--- src/rtl/cla_serial_sequencer_pkg.sv ---
// Shared types and sizing helpers for the nibble-serial carry-lookahead add/subtract engine.
package cla_serial_sequencer_pkg;

  localparam int SLICE_W = 4;

  typedef enum logic [1:0] {
    IDLE = 2'd0,
    RUN  = 2'd1,
    DONE = 2'd2
  } state_e;

  function automatic int nib_of(input int width);
    return width / SLICE_W;
  endfunction

endpackage

--- src/rtl/cla_serial_sequencer_cla4_slice.sv ---
// Combinational 4-bit carry-lookahead slice; every carry is expanded directly from p, g and cin.
module cla4_slice (
  input  logic [3:0] a,
  input  logic [3:0] b,
  input  logic       cin,
  output logic [3:0] sum,
  output logic       c4
);

  logic [3:0] p;
  logic [3:0] g;
  logic       c1, c2, c3;

  assign p = a ^ b;
  assign g = a & b;

  assign c1 = g[0] | (p[0] & cin);
  assign c2 = g[1] | (p[1] & g[0]) | (p[1] & p[0] & cin);
  assign c3 = g[2] | (p[2] & g[1]) | (p[2] & p[1] & g[0]) | (p[2] & p[1] & p[0] & cin);
  assign c4 = g[3] | (p[3] & g[2]) | (p[3] & p[2] & g[1]) | (p[3] & p[2] & p[1] & g[0])
            | (p[3] & p[2] & p[1] & p[0] & cin);

  assign sum = p ^ {c3, c2, c1, cin};

endmodule

--- src/rtl/cla_serial_sequencer.sv ---
// WIDTH-bit add/subtract built by stepping one cla4_slice across the operands, LS nibble first,
// with valid/ready on both sides and fully registered outputs.
module cla_serial_sequencer
  import cla_serial_sequencer_pkg::*;
#(
  parameter int WIDTH = 16
) (
  input  logic             clk,
  input  logic             rst_n,
  input  logic             in_valid,
  output logic             in_ready,
  input  logic [WIDTH-1:0] in_a,
  input  logic [WIDTH-1:0] in_b,
  input  logic             in_sub,
  output logic             out_valid,
  input  logic             out_ready,
  output logic [WIDTH-1:0] out_sum,
  output logic             out_cout,
  output logic             out_ovf,
  output logic             busy
);

  localparam int NIB = nib_of(WIDTH);
  localparam int IW  = (NIB > 1) ? $clog2(NIB) : 1;
  localparam logic [IW-1:0] LAST = IW'(NIB - 1);

  state_e           state_q, state_d;
  logic [IW-1:0]    idx_q, idx_d;
  logic [WIDTH-1:0] a_q, a_d;
  logic [WIDTH-1:0] b_q, b_d;
  logic [WIDTH-1:0] sum_q, sum_d;
  logic             carry_q, carry_d;
  logic             cout_q, cout_d;
  logic             ovf_q, ovf_d;
  logic             in_ready_q, in_ready_d;
  logic             out_valid_q, out_valid_d;
  logic             busy_q, busy_d;

  logic [SLICE_W-1:0] sl_a, sl_b, sl_sum;
  logic               sl_c4;
  logic               accept;

  assign sl_a = a_q[SLICE_W*idx_q +: SLICE_W];
  assign sl_b = b_q[SLICE_W*idx_q +: SLICE_W];

  cla4_slice u_slice (
    .a   (sl_a),
    .b   (sl_b),
    .cin (carry_q),
    .sum (sl_sum),
    .c4  (sl_c4)
  );

  // in_ready is a registered flag, so acceptance keys off the flop, not the state.
  assign accept = in_valid & in_ready_q;

  always_comb begin
    state_d = state_q;
    idx_d   = idx_q;
    a_d     = a_q;
    b_d     = b_q;
    sum_d   = sum_q;
    carry_d = carry_q;
    cout_d  = cout_q;
    ovf_d   = ovf_q;
    unique case (state_q)
      IDLE: begin
        if (accept) begin
          a_d     = in_a;
          b_d     = in_sub ? ~in_b : in_b;
          carry_d = in_sub;
          idx_d   = '0;
          sum_d   = '0;
          cout_d  = 1'b0;
          ovf_d   = 1'b0;
          state_d = RUN;
        end
      end
      RUN: begin
        sum_d[SLICE_W*idx_q +: SLICE_W] = sl_sum;
        carry_d = sl_c4;
        if (idx_q == LAST) begin
          cout_d  = sl_c4;
          // Overflow is judged against the already-inverted B so add and subtract share one rule.
          ovf_d   = (a_q[WIDTH-1] == b_q[WIDTH-1]) && (sl_sum[SLICE_W-1] != a_q[WIDTH-1]);
          state_d = DONE;
        end else begin
          idx_d = idx_q + 1'b1;
        end
      end
      DONE: begin
        if (out_ready) state_d = IDLE;
      end
      default: state_d = IDLE;
    endcase
    in_ready_d  = (state_d == IDLE);
    out_valid_d = (state_d == DONE);
    busy_d      = (state_d != IDLE);
  end

  always_ff @(posedge clk or negedge rst_n) begin
    if (!rst_n) begin
      state_q     <= IDLE;
      idx_q       <= '0;
      a_q         <= '0;
      b_q         <= '0;
      sum_q       <= '0;
      carry_q     <= 1'b0;
      cout_q      <= 1'b0;
      ovf_q       <= 1'b0;
      in_ready_q  <= 1'b0;
      out_valid_q <= 1'b0;
      busy_q      <= 1'b0;
    end else begin
      state_q     <= state_d;
      idx_q       <= idx_d;
      a_q         <= a_d;
      b_q         <= b_d;
      sum_q       <= sum_d;
      carry_q     <= carry_d;
      cout_q      <= cout_d;
      ovf_q       <= ovf_d;
      in_ready_q  <= in_ready_d;
      out_valid_q <= out_valid_d;
      busy_q      <= busy_d;
    end
  end

  assign in_ready  = in_ready_q;
  assign out_valid = out_valid_q;
  assign out_sum   = sum_q;
  assign out_cout  = cout_q;
  assign out_ovf   = ovf_q;
  assign busy      = busy_q;

endmodule

--- config.mk ---
export PLATFORM = asap7
export DESIGN_NAME = cla_serial_sequencer
export DESIGN_NICKNAME = d
export VERILOG_FILES = /design/src/rtl/cla_serial_sequencer_pkg.sv /design/src/rtl/cla_serial_sequencer_cla4_slice.sv /design/src/rtl/cla_serial_sequencer.sv
export SDC_FILE = /design/constraint.sdc
export NUM_CORES = 1
export LEC_CHECK = 0
export BUFFER_PORTS_ARGS = -buffer_cell BUFx2_ASAP7_75t_R
export CORE_UTILIZATION = 35
export CORNER = WC
export DETAILED_ROUTE_END_ITERATION = 7
export GPL_TIMING_DRIVEN = 0
export PLACE_DENSITY = 0.58
export SLEW_MARGIN = 20
export SYNTH_ARGS = -nofsm -noshare
export SYNTH_HDL_FRONTEND = slang
export SYNTH_SLANG_ARGS = --single-unit
--- constraint.sdc ---
# times in ps, capacitances in fF
create_clock -name clk -period 810 [get_ports clk]
set_input_delay 121.5 -clock clk [delete_from_list [all_inputs] [get_ports clk]]
set_output_delay 121.5 -clock clk [all_outputs]
set_load 2 [all_outputs]
# After elaboration in Yosys (flattened, before gate mapping)

Index checks and enable logic that the tools add are counted.
W data, S select, Z words.

Flip-flop bits (word level): 58
Output and inout port bits: 21

Multiplexer cells: 18
Bitwise operators: 31
$add $sub $neg: 2
Reduce and logical (&&, ||, !) cells: 9
Equal/unequal tests: 9
Shift operators: 4

Operators with widths:

| operator                  | number |
|---|---|
| $neg A4 Y34               | 1 |
| $shift A4 B34 Y16 const A | 1 |
| $shiftx A4 B34 Y16        | 1 |
| $mux W16                  | 2 |
| $pmux W16 S2              | 1 |
| $shiftx A16 B5 Y4         | 2 |
| $and A1 B1 Y1             | 17 |
| $bwmux W16                | 1 |
| $not A16 Y16              | 1 |
| $mux W2                   | 5 |
| $or A1 B1 Y1              | 10 |
| $xor A4 B4 Y4             | 2 |
| $eq A2 B2 Y1 const B      | 3 |
| $ne A2 B2 Y1 const B      | 3 |
| $pmux W1 S2               | 3 |
| $pmux W2 S3               | 1 |
| $reduce_and A3 Y1         | 2 |
| $and A4 B4 Y4             | 1 |
| $logic_not A2 Y1          | 2 |
| $mux W1                   | 4 |
| $pmux W2 S2               | 1 |
| $reduce_and A2 Y1         | 2 |
| $reduce_bool A2 Y1        | 2 |
| $add A2 B1 Y2 const B     | 1 |
| other kinds (4)           | 4 |

# Logic depth before layout (Yosys ltp)

Gate-level depths: netlist of run 1.

Depth in word-level cells: 11
Mapped depth: 12
Gate-level depth less buffers: 9

# Cells and area by module

A second synthesis of run 1 with hierarchy kept.

Cell total of the unflattened synthesis: 300
Area total of the unflattened synthesis: 44.571 µm²

Modules (own cells, without submodules):

| module               | instances | area an instance (µm²) | cells each |
|---|---|---|---|
| cla_serial_sequencer | 1         | 42.938                 | 287 |
| cla4_slice           | 1         | 1.633                  | 13 |

# Worst setup path after synthesis of run 1

No wires, ideal clock.

Path kind: register to register
Start: register idx_q[0]
End: register ovf_q, in the netlist out_ovf
Slack: 232.0 ps
Arrival time: 542.5 ps
Stages on the path, launching flop included: 13
Buffers on the path: 3
Required time: 774.6 ps
Clock period less this slack: 578.0 ps
Cell sequence: DFFASRHQNx1 -> BUFx6f -> BUFx3 -> BUFx2 -> NAND2x1 -> OA211x2 -> INVx1 -> OA21x2 -> FAx1 -> OA211x2 -> OR3x1 -> NAND2x1 -> AO221x2

Cells in the longest elaborated chain, start to end: 11
Elaborated cells between the ends (all ways): 20
Those cells by class: eq/ne (3); shift (2); mux (2); bitwise (11); reduce/logical (2)

Ends and longest elaborated chain:

| what                                                        | RTL line                                                                     | text |
|---|---|---|
| start: declaration                                          | cla_serial_sequencer.sv:28                                                   | `logic [IW-1:0] idx_q, idx_d;` |
| start signal: assignment                                    | cla_serial_sequencer.sv:116                                                  | `idx_q <= idx_d;` |
| $shiftx A16 B5 Y4 (on tied branches)                        | cla_serial_sequencer.sv:43, cla_serial_sequencer.sv:44                       |  |
| $xor A4 B4 Y4 or $and A4 B4 Y4 (tied branches)              | cla_serial_sequencer_cla4_slice.sv:14, cla_serial_sequencer_cla4_slice.sv:15 |  |
| $and A1 B1 Y1                                               | cla_serial_sequencer_cla4_slice.sv:19                                        | `assign c3 = g[2] \| (p[2] & g[1]) \| (p[2] & p[1] & g[0]) \| (p[2] & p[1] & p[0] & cin);` |
| $or A1 B1 Y1 or $and A1 B1 Y1 (tied branches) (2 in series) | cla_serial_sequencer_cla4_slice.sv:19                                        |  |
| $or A1 B1 Y1                                                | cla_serial_sequencer_cla4_slice.sv:19                                        |  |
| $xor A4 B4 Y4                                               | cla_serial_sequencer_cla4_slice.sv:23                                        | `assign sum = p ^ {c3, c2, c1, cin};` |
| $ne A1 B1 Y1                                                | cla_serial_sequencer.sv:85                                                   | `ovf_d = (a_q[WIDTH-1] == b_q[WIDTH-1]) && (sl_sum[SLICE_W-1] != a_q[WIDTH-1]);` |
| $logic_and A1 B1 Y1                                         | cla_serial_sequencer.sv:85                                                   |  |
| $mux W1                                                     | cla_serial_sequencer.sv:82                                                   | `if (idx_q == LAST) begin` |
| $pmux W1 S2                                                 | cla_serial_sequencer.sv:66                                                   | `unique case (state_q)` |
| end signal: assignment                                      | cla_serial_sequencer.sv:122                                                  | `ovf_q <= ovf_d;` |
| end: declaration                                            | cla_serial_sequencer.sv:34                                                   | `logic ovf_q, ovf_d;` |

Parallel ways exist; a longest one is shown, timed or not. The select of a mux whose other input is x is not followed.
A chain may end at the register's enable or synchronous reset.

# Worst setup path after layout of run 1

Start: register idx_q[0]
End: register sum_q[5], in the netlist out_sum[5]

Cells in the longest elaborated chain, start to end: 10
Elaborated cells between the ends (all ways): 25
Those cells by class: add/sub (1); shift (4); mux (2); bitwise (18)

Ends and longest elaborated chain:

| what                                                        | RTL line                                                                     | text |
|---|---|---|
| $shiftx A16 B5 Y4 (on tied branches)                        | cla_serial_sequencer.sv:43, cla_serial_sequencer.sv:44                       |  |
| $xor A4 B4 Y4 or $and A4 B4 Y4 (tied branches)              | cla_serial_sequencer_cla4_slice.sv:14, cla_serial_sequencer_cla4_slice.sv:15 |  |
| $and A1 B1 Y1                                               | cla_serial_sequencer_cla4_slice.sv:19                                        |  |
| $or A1 B1 Y1 or $and A1 B1 Y1 (tied branches) (2 in series) | cla_serial_sequencer_cla4_slice.sv:19                                        |  |
| $or A1 B1 Y1                                                | cla_serial_sequencer_cla4_slice.sv:19                                        |  |
| $xor A4 B4 Y4                                               | cla_serial_sequencer_cla4_slice.sv:23                                        |  |
| $shiftx A4 B34 Y16                                          | cla_serial_sequencer.sv:80                                                   | `sum_d[SLICE_W*idx_q +: SLICE_W] = sl_sum;` |
| $bwmux W16 (*)                                              | cla_serial_sequencer.sv:80                                                   |  |
| $pmux W16 S2 (*)                                            | cla_serial_sequencer.sv:66                                                   |  |
| end signal: assignment                                      | cla_serial_sequencer.sv:119                                                  | `sum_q <= sum_d;` |
| end: declaration                                            | cla_serial_sequencer.sv:31                                                   | `logic [WIDTH-1:0] sum_q, sum_d;` |

Every way passes the cells marked *; elsewhere a longest branch is shown, timed or not.

==> results of run 1 <==
[registers in the layout, summed over array words and instances (netlist names)]
| name | flops |
|---|---|
| state_q | 1 |
| out_ovf | 1 |
| busy | 1 |
| idx_q | 2 |
| out_sum | 16 |
| in_ready | 1 |
| out_valid | 1 |
| b_q | 16 |
| a_q | 16 |
| out_cout | 1 |
| carry_q | 1 |
[stage by stage]
stage	instances	total power, mW
final	525	0.421
after global routing	525	0.441
after CTS	525	0.425
after detailed placement	509	0.374
after global placement	507	0.371
after floorplan	369	0.332
[Yosys cell counts]
library cell,count
OR3x1,8
BUFx3,1
OA211x2,15
AND3x1,3
NAND2x1,34
OAI21x1,11
AO22x1,5
BUFx6f,1
OA21x2,30
AND4x1,1
INVx1,44
OR4x1,2
DFFASRHQNx1,57
AND2x2,10
TIEHIx1,1
OR2x2,8
AND5x1,1
BUFx12f,1
XOR2x2,10
NOR2x1,13
AO221x2,1
OA22x2,1
AO21x1,28
BUFx2,15
FAx1,2
MAJx2,1
XNOR2x2,9
[placed cells by master, fill, tap and decap left out, types with 11 or more instances in the layout]
cell | Yosys | layout
BUFx2 | 15 | 70
DFFASRHQNx1 | 57 | 57
TIEHIx1 | 1 | 57
INVx1 | 44 | 44
NAND2x1 | 34 | 34
OA21x2 | 30 | 30
AO21x1 | 28 | 28
OA211x2 | 15 | 15
NOR2x1 | 13 | 13
OAI21x1 | 11 | 11
[final timing paths]
kind,cells after the start,startpoint,end
max,10,idx_q[0],out_sum[5]
min,1,rst_n,out_sum[0]
max reg2reg,10,idx_q[0],out_sum[5]
min reg2reg,2,out_sum[13],out_sum[13]
max in group asynchronous,2,rst_n,b_q[0]
min in group clk,2,in_a[10],a_q[10]
[metal layers]
metal,routed length [um],global-route usage,vias up
M1,-,-,1203
M2,365,0.148,1645
M3,387,0.117,152
M4,74,0.0230,38
M5,36,0.0265,0
M6,0,0,0
M7,0,0,-
[worst reg2reg max path: stages (launching register included)]
cell         delay [ps]
DFFASRHQNx1          95
BUFx6f               41
BUFx3                40
BUFx2                51
AND2x2               40
AO21x1               33
OA21x2               41
FAx1                 51
INVx1                36
FAx1                124
OA21x2               62
[power groups by stage]
stage	combinational (mW)	clock, mW	sequential [mW]
global placement	0.243	0	0.128
finish	0.244	0.0511	0.126
global route	0.259	0.0543	0.128
detailed placement	0.246	0	0.128
floorplan	0.206	0	0.125
CTS	0.246	0.0519	0.127
[final cells by class]
class	count	share of cell area
Sequential cell	57	0.382
Multi-Input combinational cell	193	0.357
Timing Repair Buffer	58	0.0817
Tie cell	57	0.0441
Tap cell	82	0.0423
Inverter	44	0.0340
Buffer	18	0.0281
Clock buffer	12	0.0255
Clock inverter	4	0.00542
[cell families after synthesis]
kind of cell    synth area share
xor+xnor                  0.0672
other cells             0.000965
fa+ha+maj                 0.0119
compound gates             0.210
buf+inv                   0.0775
flops                      0.477
simple gates               0.156
==> reports/summary.txt, run 1 <==
Kind of critical path: flip-flop to flip-flop
Worst Setup End Kind: flip-flop
Routed WL: 863 um
Sw Share: 0.386
Post-DR vias/cell: 5.79
Worst-path cell chain: BUFx6f -> BUFx3 -> BUFx2 -> AND2x2 -> AO21x1 -> OA21x2 -> FAx1 -> INVx1 -> FAx1 -> OA21x2
DP Area: 54.8 um^2
Filler instances: 699
Port buffer count: 56
Worst-Margin Slew: 166 ps
# H-tree levels: 3
Post-synth top area cell: DFFASRHQNx1
Register area: 21.6 um^2
First-pass GRT wire length: 1410 um
Leak pwr: 516 nW
CTS buffer count: 9
Switching pwr: 163 uW
Share of layout cells above drive strength 1: 0.400
Number of global-route vias before repair: 2944
Post_cts resized: 0
Register area share after synthesis: 0.477
Multi-input logic area: 20.2 um^2
Maximum vdd drop: 1.77 mV
Crit path arrival time: 701 ps
Largest net degree at the start of global routing: 25
Initial Utilization: 0.361
Fin util: 0.450
Crit-path max FO: 10
Finish-stage setup viols: 0
Critical Path RT: 869 ps
CTS sink count: 57
Ys Warns: 1
Final Cycle Share: 0.793
GR Util All Layers: 0.0634
Flop pwr share: 0.300
Library cells used by synthesis: 27
Core area: 126 um^2
Final-report hold violation count: 0
Die Y: 13.4 um
Die Area: 179 um^2
Avg Inst Size Synth: 0.145 um^2
Minimum clock period: 642 ps
Clk slew on worst S/H paths: 32 ps
Top delay family on crit path: adder cells
Setup crit start kind: flip-flop
Diodes inserted: 0
Synthesized flop and latch total: 57
Final instance area: 56.5 um^2
Worst slew margin: 0.482
Post-Syn Area: 45.3 um^2
Via count: 3038
Max Fclk: 1.56 GHz
ANT nets after route: 0
Synth Instances: 313
Hpwl dp: 672 um
Reg2Reg Setup Slack: 168 ps
# DRC: 0
Postcts setup bufs: 0
Root Driver: BUFx4
Routed len/inst: 1.64 um
Internal power: 258 uW
Grt ovf: 0
Routability Congestion: 0.532
Outcome: completed
Max Clock Skew: 5.30 ps
Synth top area share: 0.477
TritonCTS clock tree: done
Initial drt markers: 48
Die width: 13.4 um
Fin Hold WS: 32.3 ps
Fin nets: 477
Fin. max-slew vios: 0
Setup TNS: 0 ps
Pwr dens: 7450 mW/mm^2
Final setup margin: 168 ps
Drt pass-1 iters: 4
HP Class: primary input to async pin
Row count: 41
Setup WS pre-CTS: 158 ps
Critical path buffers and inverters: 4
Clock Path Buffers: 2
Power share of the clock group: 0.121
Number of max-cap violations: 0
Slowest-stage cell, CP: FAx1
Ports: 58
Worst skew pair latency: 89 ps
Hold buffers post-CTS: 0
RSZ-0062 raised after global routing: no
Synth area leaders: DFFASRHQNx1 48%, OA21x2 6.8%, NAND2x1 6.6%, AO21x1 5.4%, INVx1 4.2%
Comb power frac: 0.579
Synthesis-to-finish area growth: 24.7%
Worst stage delay on the critical path: 124 ps
Note: power is estimated with default switching activity, not from simulation.
==> inputs of run 2 (changes only) <==
==> constraint.sdc (replaced) <==
# times in ps, capacitances in fF
create_clock -name clk -period 640 [get_ports clk]
set_input_delay 96 -clock clk [delete_from_list [all_inputs] [get_ports clk]]
set_output_delay 96 -clock clk [all_outputs]
set_load 2 [all_outputs]
==> run 2 against run 1 <==
Via count grew 0.56%; clock skew grew 0.12 ps; critical path depth is the same; combinational power grew 29%; register-to-register slack lost 130 ps; first-iteration DRC count grew 15%; sequential share of layout area is essentially flat; global-route usage is essentially flat; critical endpoint is now out_ovf.
==> reports/summary.txt, run 2 (synthesized netlist as in run 1, its figures left out) <==
Final-report hold violation count: 0 (unchanged)
Routed WL: 862 um (-0.12%)
Initial Utilization: 0.361 (unchanged)
# DRC: 0 (unchanged)
Hold buffers post-CTS: 0 (unchanged)
Finish-stage setup viols: 0 (unchanged)
Via count: 3055 (+0.56%)
CTS sink count: 57 (unchanged)
Routing usage on M3: 0.117 (unchanged)
Post-DR vias/cell: 5.82 (+0.56%)
Outcome: completed
# H-tree levels: 3 (unchanged)
ANT nets after route: 0 (unchanged)
Most Used Layer, Global Route: M2
Die width: 13.4 um (unchanged)
Worst stage delay on the critical path: 95 ps (-29 ps)
M4 wire len: 71 um (-4.1%)
Die Area: 179 um^2 (unchanged)
Fin. max-slew vios: 0 (unchanged)
Share of layout cells above drive strength 1: 0.400 (unchanged)
Crit-path max FO: 19 (+9)
Reg2Reg Launch Point: idx_q[0]
Fin nets: 477 (unchanged)
Kind of critical path: flip-flop to flip-flop
Largest net degree at the start of global routing: 25 (unchanged)
Worst Setup End Kind: flip-flop
TritonCTS clock tree: done
Hpwl dp: 672 um (unchanged)
Wl on M2: 365 um (unchanged)
Diodes inserted: 0 (unchanged)
Leak pwr: 517 nW (about the same)
Commonest non-fill, non-tap cell in the layout: BUFx2
Placed cells: 509 (unchanged)
Setup crit start: idx_q[0]
Fin Hold WS: 6.32 ps (-25.9 ps)
Ports: 58 (unchanged)
Initial drt markers: 55 (+15%)
CTS buffer count: 9 (unchanged)
Pwr dens: 9510 mW/mm^2 (+28%)
Filler instances: 700 (+0.14%)
Crit path arrival time: 662 ps (-40 ps)
HP Class: primary input to async pin
Root Driver: BUFx4
Grt ovf: 0 (unchanged)
Critical Path RT: 701 ps (-168 ps)
Port buffer count: 56 (unchanged)
Number of global-route vias before repair: 2942 (-0.068%)
Setup TNS: 0 ps (unchanged)
Minimum clock period: 600 ps (-41.7 ps)
Synthesis-to-finish area growth: 24.8% (about the same)
Routability Congestion: 0.532 (unchanged)
Leading cell types in the layout, fill and taps excluded: 69 x BUFx2, 57 x DFFASRHQNx1, 57 x TIEHIx1
Clk slew on worst S/H paths: 32 ps (about the same)
GR Util All Layers: 0.0634 (about the same)
RSZ-0062 raised after global routing: no
Number of max-cap violations: 0 (unchanged)
Max Clock Skew: 5.42 ps (+0.121 ps)
Number of non-filler instances in the completed layout: 525 (unchanged)
Maximum vdd drop: 2.13 mV (+21%)
Setup crit start kind: flip-flop
Routed len/inst: 1.64 um (-0.12%)
Worst skew pair latency: 89 ps (about the same)
Worst-path cell chain: BUFx6f -> BUFx3 -> INVx1 -> AO21x1 -> OA21x2 -> FAx1 -> OA211x2 -> OR3x1 -> NAND2x1 -> AO221x2
Final Cycle Share: 0.938 (+0.145)
M4 Resource Use GR: 0.0230 (unchanged)
Core area: 126 um^2 (unchanged)
Worst slew margin: 0.495 (+0.0130)
M3 wire len: 388 um (+0.26%)
Slowest-stage cell, CP: DFFASRHQNx1
Row count: 41 (unchanged)
Die Y: 13.4 um (unchanged)
Drt pass-1 iters: 3 (-1)
Global Route M2 Usage: 0.147 (-0.000208)
First-pass GRT wire length: 1410 um (about the same)
Max Fclk: 1.67 GHz (+6.9%)
Clock Path Buffers: 2 (unchanged)
Worst-Margin Slew: 162 ps (-4.15 ps)
[run 2: worst max-delay path: cells and delay by family, from the launching register on]
kind | cells | cell delay (ps)
AND/OR/NAND/NOR | 2 | 96
buffers and inverters | 3 | 146
adder cells (fa/ha/maj) | 1 | 39
AO/OA/AOI/OAI | 4 | 196
flip-flops | 1 | 95
[run 2: final timing paths]
check / end / slack [ps] / depth (start not counted)
min: out_sum[0] / 6 / 1
max reg2reg: out_ovf / 40 / 10
max: out_ovf / 40 / 10
max in group asynchronous: b_q[0] / 546 / 2
min in group clk: a_q[10] / 35 / 2
min reg2reg: out_sum[13] / 101 / 2
[run 2: area by class of cell]
cell class              count  area (um^2)  share of cell area
flip-flops and latches     57         21.6               0.382
clock buffers              12         1.44              0.0255
tie cells                  57         2.49              0.0441
multi-input cells         193         20.2               0.357
plain buffers              17         1.52              0.0268
well taps                  82         2.39              0.0423
repair buffers             59         4.71              0.0833
inverters                  44         1.92              0.0340
clock inverters             4        0.306             0.00541
[run 2: where the power goes]
| group | total [mW] | internal [mW] | switching, mW |
|---|---|---|---|
| clock network | 0.0649 | 0.0341 | 0.0308 |
| registers | 0.160 | 0.136 | 0.0239 |
| logic | 0.314 | 0.161 | 0.152 |
[run 2: repair_timing]
item | CTS | global route
gates cloned | 0 | 0
setup endpoints to repair | 4 | 1
pin swaps | 1 | 0
setup buffers | 1 | 0
resized for setup | 0 | 0
[run 2: routing by layer]
metal  share of wire  vias up
M4             0.082       38
M3              0.45      157
M2              0.42     1657
M6                 0        0
M5             0.042        0
M7                 0        -
M1                 -     1203
[run 2: stage by stage]
stage / util / power (mW) / setup slack, ps / instance area, um^2
floorplan: - / 0.420 / 62.0 / 47.8
global placement: 0.432 / 0.470 / -4.82 / 54.3
detailed placement: 0.436 / 0.473 / -12.2 / 54.8
CTS: 0.451 / 0.543 / 11.3 / 56.6
global route: 0.451 / 0.563 / 16.5 / 56.6
finish: 0.451 / 0.538 / 39.6 / 56.6
